==> config.mk <==
export PLATFORM = ihp-sg13g2
export DESIGN_NAME = pfiform_join_arb
export DESIGN_NICKNAME = d
export VERILOG_FILES = /design/src/rtl/pfiform_join_arb.sv
export SDC_FILE = /design/constraint.sdc
export NUM_CORES = 1
export LEC_CHECK = 0
export BUFFER_PORTS_ARGS = -buffer_cell sg13g2_buf_2
export CORE_AREA = 18 18 171 174
export CTS_CLUSTER_SIZE = 6
export DETAILED_ROUTE_END_ITERATION = 12
export DIE_AREA = 0 0 189 192
export PLACE_DENSITY = 0.74
export SLEW_MARGIN = 10
export SYNTH_ARGS = -nofsm -noshare
export SYNTH_HDL_FRONTEND = slang
export SYNTH_SLANG_ARGS = --single-unit
export TNS_END_PERCENT = 10
==> constraint.sdc <==
create_clock -name i_core_clk -period 1.8 [get_ports i_core_clk]
set_input_delay 0.18 -clock i_core_clk [delete_from_list [all_inputs] [get_ports i_core_clk]]
set_output_delay 0.18 -clock i_core_clk [all_outputs]
set_load 0.005 [all_outputs]
==> src/rtl/pfiform_join_arb.sv <==
// Round-robin join scheduler: grants one producer at a time onto the PFIFORM
// join port, streaming its burst under JoinPermit backpressure.
module pfiform_join_arb #(
  parameter int NUM_SRC = 4,
  parameter int DATA_W  = 96,
  parameter int LEN_W   = 8
) (
  input  logic                      i_core_clk,
  input  logic                      i_rx_rst,
  input  logic [NUM_SRC-1:0]        i_src_req,
  input  logic [4*NUM_SRC-1:0]      i_src_amount,
  input  logic [LEN_W*NUM_SRC-1:0]  i_src_len,
  input  logic [DATA_W*NUM_SRC-1:0] i_src_data,
  output logic [NUM_SRC-1:0]        o_src_ack,
  output logic [NUM_SRC-1:0]        o_src_done,
  output logic [NUM_SRC-1:0]        o_grant,
  output logic                      o_join_enable,
  output logic [3:0]                o_join_amount,
  output logic [DATA_W-1:0]         o_join_data,
  input  logic                      i_join_permit,
  output logic                      o_busy,
  output logic                      o_cfg_err
);

  localparam int IDX_W = (NUM_SRC > 1) ? $clog2(NUM_SRC) : 1;

  typedef enum logic [1:0] {
    ST_IDLE = 2'd0,
    ST_XFER = 2'd1,
    ST_DONE = 2'd2
  } state_e;

  state_e               state_q;
  logic [NUM_SRC-1:0]   grant_q;
  logic [NUM_SRC-1:0]   done_q;
  logic [IDX_W-1:0]     gidx_q;
  logic [IDX_W-1:0]     rr_ptr_q;
  logic [3:0]           amount_q;
  logic [LEN_W-1:0]     cnt_q;
  logic                 enable_q;
  logic                 busy_q;
  logic                 cfg_err_q;

  logic [3:0]           amt_a [NUM_SRC];
  logic [LEN_W-1:0]     len_a [NUM_SRC];
  logic [NUM_SRC-1:0]   elig_s;
  logic [NUM_SRC-1:0]   illegal_s;
  logic [NUM_SRC-1:0]   sel_grant_s;
  logic                 sel_found_s;
  logic [IDX_W-1:0]     sel_idx_s;
  logic [IDX_W-1:0]     probe_s;
  logic                 xfer_s;
  logic [DATA_W-1:0]    data_s;

  always_comb begin
    for (int i = 0; i < NUM_SRC; i++) begin
      amt_a[i]     = i_src_amount[4*i +: 4];
      len_a[i]     = i_src_len[LEN_W*i +: LEN_W];
      elig_s[i]    = i_src_req[i] & (amt_a[i] != 4'd0) & (len_a[i] != LEN_W'(0));
      illegal_s[i] = i_src_req[i] & ((amt_a[i] == 4'd0) | (len_a[i] == LEN_W'(0)));
    end
  end

  // Walk downward so the eligible producer closest to rr_ptr is the last one written.
  always_comb begin
    sel_found_s = 1'b0;
    sel_idx_s   = '0;
    sel_grant_s = '0;
    probe_s     = '0;
    for (int i = NUM_SRC - 1; i >= 0; i--) begin
      probe_s = IDX_W'((int'(rr_ptr_q) + i) % NUM_SRC);
      if (elig_s[probe_s]) begin
        sel_found_s          = 1'b1;
        sel_idx_s            = probe_s;
        sel_grant_s          = '0;
        sel_grant_s[probe_s] = 1'b1;
      end else begin
        sel_found_s = sel_found_s;
      end
    end
  end

  always_comb begin
    data_s = '0;
    for (int i = 0; i < NUM_SRC; i++) begin
      if (grant_q[i]) begin
        data_s = data_s | i_src_data[DATA_W*i +: DATA_W];
      end else begin
        data_s = data_s;
      end
    end
  end

  assign xfer_s = enable_q & i_join_permit;

  always_ff @(posedge i_core_clk or posedge i_rx_rst) begin
    if (i_rx_rst) begin
      state_q   <= ST_IDLE;
      grant_q   <= '0;
      done_q    <= '0;
      gidx_q    <= '0;
      rr_ptr_q  <= '0;
      amount_q  <= 4'd0;
      cnt_q     <= '0;
      enable_q  <= 1'b0;
      busy_q    <= 1'b0;
      cfg_err_q <= 1'b0;
    end else begin
      cfg_err_q <= cfg_err_q | (|illegal_s);
      done_q    <= '0;
      case (state_q)
        ST_IDLE: begin
          if (sel_found_s) begin
            state_q  <= ST_XFER;
            grant_q  <= sel_grant_s;
            gidx_q   <= sel_idx_s;
            amount_q <= amt_a[sel_idx_s];
            cnt_q    <= len_a[sel_idx_s];
            enable_q <= 1'b1;
            busy_q   <= 1'b1;
          end
        end
        ST_XFER: begin
          if (xfer_s) begin
            cnt_q <= cnt_q - LEN_W'(1);
            if (cnt_q == LEN_W'(1)) begin
              state_q  <= ST_DONE;
              enable_q <= 1'b0;
              done_q   <= grant_q;
            end
          end
        end
        ST_DONE: begin
          state_q  <= ST_IDLE;
          grant_q  <= '0;
          busy_q   <= 1'b0;
          rr_ptr_q <= (gidx_q == IDX_W'(NUM_SRC - 1)) ? '0 : gidx_q + IDX_W'(1);
        end
        default: begin
          state_q  <= ST_IDLE;
          grant_q  <= '0;
          enable_q <= 1'b0;
          busy_q   <= 1'b0;
        end
      endcase
    end
  end

  assign o_src_ack     = xfer_s ? grant_q : '0;
  assign o_src_done    = done_q;
  assign o_grant       = grant_q;
  assign o_join_enable = enable_q;
  assign o_join_amount = amount_q;
  assign o_join_data   = data_s;
  assign o_busy        = busy_q;
  assign o_cfg_err     = cfg_err_q;

endmodule
==> impl_metrics.sql, run 1 <==
INSERT INTO impl_metrics (metric_group, metric, value, unit) VALUES
('outcome', 'status', 'complete, no violations', ''),
('clock_tree', 'numCtsBuffers', '9', ''),
('routing', 'drt_first_pass_iters', '5', ''),
('layout', 'num_antenna_cells', '0', ''),
('die', 'floorplan.initialDensity', '0.293', ''),
('timing', 'timing.setup.tns', '0', 'ns'),
('global_routing', 'grt_use_metal3', '0.235', ''),
('critical_path', 'cp.arrival', '1.60', 'ns'),
('global_routing', 'metal2_usage', '0.357', ''),
('clock_tree', 'tritoncts_clock_tree', 'done', ''),
('layout', 'layout-drive-gt1-share', '0.497', ''),
('synthesis', 'syn-instance-count', '583', ''),
('synthesis', 'synth.yosys.chip_area', '6930', 'µm²'),
('placement', 'gp_routability_congestion', '0.756', ''),
('timing', 'fanout_violations', '0', ''),
('clock_tree', 'clock_sinks', '29', ''),
('timing', 'final.period_utilization', '0.861', ''),
('critical_path', 'worstSetupEndpointType', 'flop', ''),
('synthesis', 'netlist_area', '6940', 'µm²'),
('clock_tree', 'cts_htree_levels', '3', ''),
('synthesis', 'synth_top_cell_area_share', '0.322', ''),
('synthesis', 'synthFlopType', 'dfrbpq_1', ''),
('clock_tree', 'cts-resized-gates', '0', ''),
('die', 'die_height', '192', 'µm'),
('clock_tree', 'cts_setup_buffers', '0', ''),
('power', 'power_density', '425', 'nW/µm²'),
('die', 'die-width', '189', 'µm'),
('layout', 'fin_nets', '1616', ''),
('synthesis', 'synth_most_common_cell', 'a22oi_1', ''),
('synthesis', 'netlist_top_cells_area', 'a22oi_1, dfrbpq_1, nand2_1, mux2_1, buf_1', ''),
('global_routing', 'metal4_usage', '0.0116', ''),
('timing', 'tightestPinTransition', '0.284', 'ns'),
('die', 'io_pins', '554', ''),
('worst_hold_path', 'hold_path_depth', '5', ''),
('placement', 'dpl_cell_area', '12100', 'µm²'),
('synthesis', 'synthesis.nets', '1022', ''),
('routing', 'drt_wl_total', '42.5', 'mm'),
('critical_path', 'worstRegToRegCells', '8', ''),
('clock_tree', 'clock_tree.buffer_depth', '2', ''),
('power', 'irDropWorstVdd', '8.41', 'mV'),
('job', 'max_cap_violations', '0', ''),
('critical_path', 'cp_max_fo', '8', ''),
('placement', 'dpl_worst_slack', '0.0734', 'ns'),
('clock_tree', 'insertion_delay', '0.17', 'ns'),
('clock_tree', 'cts_root_buffer_type', 'buf_8', ''),
('routing', 'num_vias', '7241', ''),
('timing', 'setup-violations-final', '0', ''),
('critical_path', 'setup.worst_path.class', 'primary input to flop', ''),
('die', 'placement_rows', '41', ''),
('synthesis', 'most_common_library_cells_after_synthesis', 'a22oi_1, nand2_1, buf_1', ''),
('timing', 'slew_viol_final', '0', ''),
('synthesis', 'post_synth_num_cell_types', '30', ''),
('clock_tree', 'ctsHoldBuffers', '0', ''),
('layout', 'finish.instance_area', '12300', 'µm²'),
('power', 'leakage', '0.789', 'µW'),
('global_routing', 'vias_in_the_first_global_route', '6898', ''),
('timing', 'timing.max_slew.rel_slack', '0.887', ''),
('synthesis', 'synth_area_per_cell', '11.9', 'µm²'),
('routing', 'wl_per_cell', '36.1', 'µm'),
('synthesis', 'yosys_warnings', '1', ''),
('placement', 'port_buffers', '553', ''),
('timing', 'maxClockFrequency', '645', 'MHz'),
('global_routing', 'grt.busiest_layer', 'Metal2', ''),
('placement', 'hpwl', '38.6', 'mm'),
('die', 'design.die.area', '36300', 'µm²'),
('worst_hold_path', 'type_of_the_worst_min_delay_path', 'primary input to flop', ''),
('synthesis', 'synth_area_leader_cell', 'a22oi_1', ''),
('layout', 'synthToLayoutAreaGrowth', '77.6', '%'),
('timing', 'fin_crit', '1.55', 'ns'),
('global_routing', 'grt_usage', '0.147', ''),
('clock_tree', 'clkTransAtPathRegs', '0.03', 'ns');
worst paths after layout:
path | from | to | slack (ns)
worst max register to register | rr_ptr_q[1]$_DFFE_PP0P_ | cnt_q[0]$_DFFE_PP0P_ | 0.43
min in group asynchronous | i_rx_rst | o_src_done[3]$_DFF_PP0_ | 0.36
worst max-delay path | i_src_len[1] | cnt_q[0]$_DFFE_PP0P_ | 0.25
worst min register to register | o_cfg_err$_DFF_PP0_ | o_cfg_err$_DFF_PP0_ | 0.30
max in group asynchronous | i_rx_rst | o_join_amount[0]$_DFFE_PP0P_ | 1.14
worst min-delay path | i_src_req[1] | o_grant[1]$_DFFE_PP0P_ | 0.29
kinds of logic (layout without fill, tap and decap cells):
group           Yosys count  after routing  synth area share
compound gates          250            250             0.389
simple gates            203            203             0.247
buf+inv                  74            669            0.0892
flops                    29             29             0.205
mux                      26             26            0.0680
xor+xnor                  1              1           0.00209
per-layer routing:
metal / wire length (µm) / vias to the layer above
Metal1: - / 3437
Metal3: 19400 / 362
Metal4: 3060 / 5
Metal5: 22 / -
Metal2: 20100 / 3437
layout make-up:
cell class	count	area [µm²]	share of cell area
repair buffers	643	5700	0.462
clock inverters	3	16.3	0.00132
inverters	14	76.2	0.00618
multi-input cells	480	4900	0.398
clock buffers	9	212	0.0172
flip-flops and latches	29	1420	0.115
sequential cells by signal, summed over array words and instances, names as in the netlist, 2 cells and up:
name           count
cnt_q              8
o_grant            4
o_join_amount      4
o_src_done         4
gidx_q             2
rr_ptr_q           2
state_q            2
layout by cell type (no fill, tap or decap):
master,n
or4_1,1
nor3_2,2
nand2b_1,6
a21oi_1,14
nor4_2,6
a221oi_1,7
a22oi_1,206
nand4_1,1
xor2_1,1
nor2_2,4
nor2b_1,7
nand2_1,113
buf_2,560
o21ai_1,16
or2_1,1
nor2b_2,2
dfrbpq_1,29
and2_1,12
and2_2,1
and4_1,1
a21o_1,7
inv_1,17
nor2_1,29
buf_8,10
nor4_1,4
buf_1,82
nor3_1,8
mux2_1,26
nand3_1,5
where the power goes:
part / total, µW / switching (µW) / internal (µW)
Sequential: 1240 / 121 / 1120
Combinational: 3440 / 1840 / 1600
Clock: 562 / 191 / 370
Total: 5240 / 2150 / 3090
critical path, stage by stage:
cell      delay, ns
buf_2          0.06
nor4_2         0.19
a221oi_1       0.19
a21o_1         0.16
a221oi_1       0.15
buf_2          0.16
buf_2          0.15
mux2_1         0.18
a22oi_1        0.09
nand2_1        0.07
through the flow:
stage                     cells  hold WS, ns  power (µW)
after floorplan             583        0.271        2810
after global placement     1166        0.292        4630
after detailed placement   1166        0.291        4660
after CTS                  1178        0.288        5230
after global routing       1178        0.308        5590
final                      1178        0.294        5240
No activity file was read; power rests on OpenSTA's default activity.
==> inputs of run 2 (changes only) <==
- clock period: 1.8 -> 1.6 ns (I/O delays scaled with it)
==> run 2 against run 1 <==
Compared with the run above: design area increased by 1.7%; core utilization up 0.91 points; wire length is 0.95% lower; clock power rose by 12%; critical path depth fell by 1; sequential power up 13%.
==> impl_metrics.sql, run 2 (synthesized netlist as in run 1, its figures left out) <==
INSERT INTO impl_metrics (metric_group, metric, value, unit) VALUES
('outcome', 'status', 'complete, no violations', ''),
('die', 'design.die.area', '36300', 'µm²'),
('layout', 'num_antenna_cells', '0', ''),
('clock_tree', 'numCtsBuffers', '9', ''),
('placement', 'port_buffers', '553', ''),
('placement', 'hpwl', '38.3', 'mm'),
('placement', 'dpl_worst_slack', '-0.0933', 'ns'),
('timing', 'setup-violations-final', '0', ''),
('global_routing', 'grt_usage', '0.146', ''),
('layout', 'max_flop_register', 'cnt_q', ''),
('power', 'power_density', '475', 'nW/µm²'),
('global_routing', 'wire_length_of_the_first_global_routing_pass', '57.3', 'mm'),
('worst_hold_path', 'timing.hold.worst.start', 'i_src_req[1]', ''),
('routing', 'wl_metal3', '19.3', 'mm'),
('timing', 'fin_crit', '1.50', 'ns'),
('timing', 'tightestPinTransition', '0.253', 'ns'),
('routing', 'vias_per_cell', '6.04', ''),
('layout', 'largest_register_ff_count', '8', ''),
('routing', 'metal4WireLength', '3.10', 'mm'),
('routing', 'drt-initial-drc-count', '640', ''),
('clock_tree', 'tritoncts_clock_tree', 'done', ''),
('layout', 'filler_instances', '1437', ''),
('critical_path', 'worstSetupEndpointType', 'flop', ''),
('clock_tree', 'cts_htree_levels', '3', ''),
('global_routing', 'globalRoute.totalOverflow', '0', ''),
('clock_tree', 'clock_tree.buffer_depth', '2', ''),
('timing', 'maxClockFrequency', '669', 'MHz'),
('timing', 'timing.max_slew.rel_slack', '0.899', ''),
('layout', 'final_cell_mix', 'buf_2, a22oi_1, nand2_1, buf_1', ''),
('die', 'placement_rows', '41', ''),
('routing', 'number_of_nets_still_failing_antenna_checks_after_routing', '0', ''),
('routing', 'drt_first_pass_iters', '4', ''),
('critical_path', 'critical_path.startpoint', 'i_src_len[1]', ''),
('die', 'floorplan.initialDensity', '0.293', ''),
('clock_tree', 'cts_root_buffer_type', 'buf_8', ''),
('routing', 'post-route-drc-count', '0', ''),
('routing', 'num_vias', '7240', ''),
('timing', 'finalHoldViolCount', '0', ''),
('critical_path', 'start_kind', 'primary input', ''),
('power', 'leakage', '0.782', 'µW'),
('routing', 'metal2Wirelength', '19.7', 'mm'),
('global_routing', 'grt_antenna_before_repair', '0', ''),
('critical_path', 'cp.arrival', '1.54', 'ns'),
('die', 'well_tap_count', '0', ''),
('critical_path', 'cp_data_required_time', '1.65', 'ns'),
('clock_tree', 'clkTransAtPathRegs', '0.02', 'ns'),
('die', 'core_area', '23700', 'µm²'),
('critical_path', 'setup.worst_path.class', 'primary input to flop', ''),
('power', 'finalPower', '5960', 'µW'),
('clock_tree', 'clock_sinks', '29', ''),
('die', 'die-width', '189', 'µm'),
('timing', 'setup_repair_after_global_routing_missed_its_margin', 'false', ''),
('routing', 'wl_per_cell', '35.1', 'µm'),
('timing', 'fanout_violations', '0', ''),
('die', 'io_pins', '554', ''),
('die', 'die_height', '192', 'µm'),
('critical_path', 'cp_max_fo', '7', ''),
('timing', 'final.setup_skew', '0.00315', 'ns'),
('global_routing', 'grt_max_degree', '9', ''),
('worst_hold_path', 'type_of_the_worst_min_delay_path', 'primary input to flop', ''),
('routing', 'drt_wl_total', '42.1', 'mm'),
('global_routing', 'vias_in_the_first_global_route', '6956', ''),
('layout', 'layout-drive-gt1-share', '0.494', ''),
('power', 'irDropWorstVdd', '6.60', 'mV'),
('layout', 'synthToLayoutAreaGrowth', '80.7', '%'),
('timing', 'final.period_utilization', '0.935', ''),
('clock_tree', 'ctsHoldBuffers', '0', ''),
('timing', 'slew_viol_final', '0', ''),
('timing', 'final.setup.worst_slack', '0.104', 'ns'),
('layout', 'final_common_cell', 'buf_2', ''),
('clock_tree', 'insertion_delay', '0.17', 'ns'),
('layout', 'fin_nets', '1637', ''),
('placement', 'gp_routability_congestion', '0.749', ''),
('critical_path', 'r2r-start', 'rr_ptr_q[0]$_DFFE_PP0P_', ''),
('job', 'max_cap_violations', '0', '');
## run 2: changes by cell type in the layout (fill, tap and decap cells not counted), sizes merged
cell / previous run / this run
buf: 652 / 673
## run 2: repair_timing
action                                  CTS  global route
gates resized for setup                   0             1
hold endpoints to repair                  0             0
endpoints found under the setup margin    0             2
setup buffers                             0             0
## run 2: where the power goes
part | internal, µW | switching (µW) | total [µW]
Clock | 417 | 213 | 630
Sequential | 1260 | 144 | 1400
Combinational | 1870 | 2060 | 3920
## run 2: path summary, 6_finish.rpt
| kind | to | slack [ns] | depth (start not counted) |
|---|---|---|---|
| setup / recovery | cnt_q[1]$_DFFE_PP0P_ | 0.10 | 9 |
| hold / removal | o_grant[1]$_DFFE_PP0P_ | 0.29 | 5 |
| setup reg to reg | cnt_q[1]$_DFFE_PP0P_ | 0.27 | 7 |
| hold reg to reg | o_cfg_err$_DFF_PP0_ | 0.29 | 1 |
| max in group asynchronous | cnt_q[6]$_DFFE_PP0P_ | 1.03 | 3 |
| min in group asynchronous | gidx_q[1]$_DFFE_PP0P_ | 0.47 | 3 |
## run 2: area by class of cell
| class | count | area, µm² | share of cell area |
|---|---|---|---|
| Clock buffer | 9 | 212 | 0.0169 |
| Timing Repair Buffer | 664 | 5910 | 0.472 |
| Inverter | 14 | 76.2 | 0.00608 |
| Sequential cell | 29 | 1420 | 0.113 |
| Clock inverter | 3 | 16.3 | 0.00130 |
| Multi-Input combinational cell | 480 | 4900 | 0.391 |
## run 2: layer usage
layer,share of wire,GRT usage
Metal2,0.47,0.352
Metal3,0.46,0.235
Metal4,0.074,0.0111
Metal5,0.0017,0
## run 2: through the flow
step	instance area, µm²	hold slack, ns	TNS, ns	cells	utilization
floorplan	6940	0.271	0	583	-
global placement	12300	0.286	-0.0939	1187	0.520
detailed placement	12300	0.291	-0.644	1187	0.520
CTS	12500	0.275	0	1199	0.530
global route	12500	0.292	0	1199	0.530
finish	12500	0.287	0	1199	0.530
## run 2: critical path, stage by stage
cell      delay (ns)
buf_2           0.07
nor4_2          0.20
a221oi_1        0.19
a21o_1          0.15
a221oi_1        0.17
buf_4           0.18
mux2_1          0.17
nor3_1          0.18
nor3_2          0.08
==> inputs of run 3 (changes only) <==
- SETUP_SLACK_MARGIN: not set -> 0.2
==> run 3 against run 2 <==
Compared with the run above: wire length is essentially flat; die area stayed put; first-iteration DRC count is 23% lower; critical path depth increased by 1; clock skew is essentially flat; sequential power is essentially flat; global-route usage is 0.065 points lower; register-to-register slack improved by 0.02 ns; critical path type unchanged; largest power group unchanged.
==> impl_metrics.sql, run 3 (synthesized netlist as in run 1, its figures left out) <==
INSERT INTO impl_metrics (metric_group, metric, value, unit) VALUES
('clock_tree', 'clock_sinks', '29', ''),
('layout', 'filler_instances', '1505', ''),
('routing', 'wl_per_cell', '35.2', 'µm'),
('layout', 'fin_nets', '1635', ''),
('critical_path', 'cp_data_required_time', '1.65', 'ns'),
('critical_path', 'worstSetupEndpointType', 'flop', ''),
('timing', 'fanout_violations', '0', ''),
('placement', 'dpl_cell_area', '12200', 'µm²'),
('global_routing', 'grt_antenna_before_repair', '0', ''),
('critical_path', 'cp.arrival', '1.51', 'ns'),
('layout', 'synthToLayoutAreaGrowth', '81.0', '%'),
('layout', 'layout-drive-gt1-share', '0.496', ''),
('clock_tree', 'insertion_delay', '0.17', 'ns'),
('die', 'io_pins', '554', ''),
('job', 'max_cap_violations', '0', ''),
('timing', 'fin_crit', '1.46', 'ns'),
('placement', 'dpl_worst_slack', '-0.0550', 'ns'),
('layout', 'largest_register_ff_count', '8', ''),
('timing', 'final.setup.worst_slack', '0.137', 'ns'),
('timing', 'tightestPinTransition', '0.283', 'ns'),
('clock_tree', 'clkTransAtPathRegs', '0.02', 'ns'),
('clock_tree', 'ctsHoldBuffers', '0', ''),
('critical_path', 'setup.worst_path.class', 'primary input to flop', ''),
('timing', 'final.setup_skew', '0.00329', 'ns'),
('timing', 'setup-violations-final', '0', ''),
('die', 'die_height', '192', 'µm'),
('placement', 'gp_routability_congestion', '0.758', ''),
('clock_tree', 'tritoncts_clock_tree', 'done', ''),
('global_routing', 'wire_length_of_the_first_global_routing_pass', '56.9', 'mm'),
('die', 'die-width', '189', 'µm'),
('clock_tree', 'cts_root_buffer_type', 'buf_8', ''),
('power', 'finalPower', '5970', 'µW'),
('clock_tree', 'clock_tree.buffer_depth', '2', ''),
('clock_tree', 'cts_htree_levels', '3', ''),
('outcome', 'status', 'complete, no violations', ''),
('routing', 'number_of_nets_still_failing_antenna_checks_after_routing', '0', ''),
('worst_hold_path', 'type_of_the_worst_min_delay_path', 'flop to flop', ''),
('routing', 'post-route-drc-count', '0', ''),
('die', 'core_area', '23700', 'µm²'),
('timing', 'slew_viol_final', '0', ''),
('timing', 'setup_repair_after_global_routing_missed_its_margin', 'true', ''),
('clock_tree', 'numCtsBuffers', '9', ''),
('routing', 'num_vias', '7303', ''),
('layout', 'final_cell_mix', 'buf_2, a22oi_1, nand2_1, buf_1', ''),
('layout', 'max_flop_register', 'cnt_q', ''),
('global_routing', 'vias_in_the_first_global_route', '6968', ''),
('critical_path', 'cp_max_fo', '7', ''),
('routing', 'vias_per_cell', '6.10', ''),
('die', 'floorplan.initialDensity', '0.293', ''),
('routing', 'drt_wl_total', '42.1', 'mm'),
('layout', 'num_antenna_cells', '0', ''),
('die', 'well_tap_count', '0', ''),
('placement', 'hpwl', '38.2', 'mm'),
('layout', 'finish.instance_area', '12600', 'µm²'),
('placement', 'port_buffers', '553', ''),
('timing', 'finalHoldViolCount', '0', ''),
('global_routing', 'globalRoute.totalOverflow', '0', ''),
('die', 'placement_rows', '41', ''),
('power', 'leakage', '0.769', 'µW'),
('timing', 'final.period_utilization', '0.914', ''),
('global_routing', 'grt_usage', '0.145', ''),
('routing', 'drt-initial-drc-count', '496', ''),
('die', 'design.die.area', '36300', 'µm²'),
('power', 'power_density', '475', 'nW/µm²'),
('routing', 'drt_first_pass_iters', '4', ''),
('power', 'irDropWorstVdd', '18.2', 'mV'),
('global_routing', 'grt_max_degree', '9', ''),
('timing', 'timing.max_slew.rel_slack', '0.887', ''),
('timing', 'maxClockFrequency', '684', 'MHz'),
('layout', 'final_common_cell', 'buf_2', ''),
('critical_path', 'start_kind', 'primary input', '');
[run 3: power by group]
group	internal [µW]	switching [µW]	total, µW
logic	1840	2110	3950
clock network	417	222	640
registers	1260	123	1380
[run 3: metal layers]
metal,part of all wire,routed length [µm],GRT usage,up-vias
Metal4,0.073,3060,0.00792,12
Metal3,0.47,19600,0.239,354
Metal2,0.46,19300,0.346,3451
Metal1,-,-,-,3486
Metal5,0.0039,166,0.000959,-
[run 3: worst max-delay path, cell delays in order]
cell      delay (ns)
buf_2           0.06
nor4_2          0.18
a221oi_1        0.20
a21o_1          0.15
a221oi_1        0.16
buf_4           0.18
buf_1           0.09
mux2_1          0.17
nor3_2          0.11
nor3_2          0.06
[run 3: cell type report]
type | instances | area [µm²] | share of cell area
clock inverters | 3 | 16.3 | 0.00130
flip-flops and latches | 29 | 1420 | 0.113
clock buffers | 9 | 212 | 0.0169
repair buffers | 662 | 5910 | 0.470
inverters | 14 | 76.2 | 0.00606
multi-input cells | 480 | 4930 | 0.393
[run 3: stage by stage]
stage / TNS, ns / utilization / cells / hold WS (ns)
2_1_floorplan: 0 / - / 583 / 0.271
3_3_place_gp: -0.0825 / 0.517 / 1183 / 0.277
3_5_place_dp: -0.375 / 0.517 / 1183 / 0.282
4_1_cts: 0 / 0.530 / 1196 / 0.274
5_1_grt: 0 / 0.531 / 1197 / 0.289
6_report: 0 / 0.531 / 1197 / 0.280
[run 3: repair_timing]
| item | 4_1_cts | 5_1_grt |
|---|---|---|
| setup buffers | 1 | 1 |
| setup endpoints to repair | 12 | 17 |
| gates resized for setup | 9 | 5 |
| pin swaps | 6 | 4 |
[run 3: final timing paths]
| path | startpoint | end | slack, ns | cells after the start |
|---|---|---|---|---|
| min reg2reg | o_cfg_err$_DFF_PP0_ | o_cfg_err$_DFF_PP0_ | 0.28 | 1 |
| min | o_cfg_err$_DFF_PP0_ | o_cfg_err$_DFF_PP0_ | 0.28 | 1 |
| min in group asynchronous | i_rx_rst | cnt_q[6]$_DFFE_PP0P_ | 0.37 | 2 |
| max reg2reg | rr_ptr_q[0]$_DFFE_PP0P_ | cnt_q[1]$_DFFE_PP0P_ | 0.29 | 8 |
| max in group asynchronous | i_rx_rst | o_join_amount[1]$_DFFE_PP0P_ | 0.96 | 3 |
| max | i_src_len[7] | cnt_q[1]$_DFFE_PP0P_ | 0.14 | 10 |
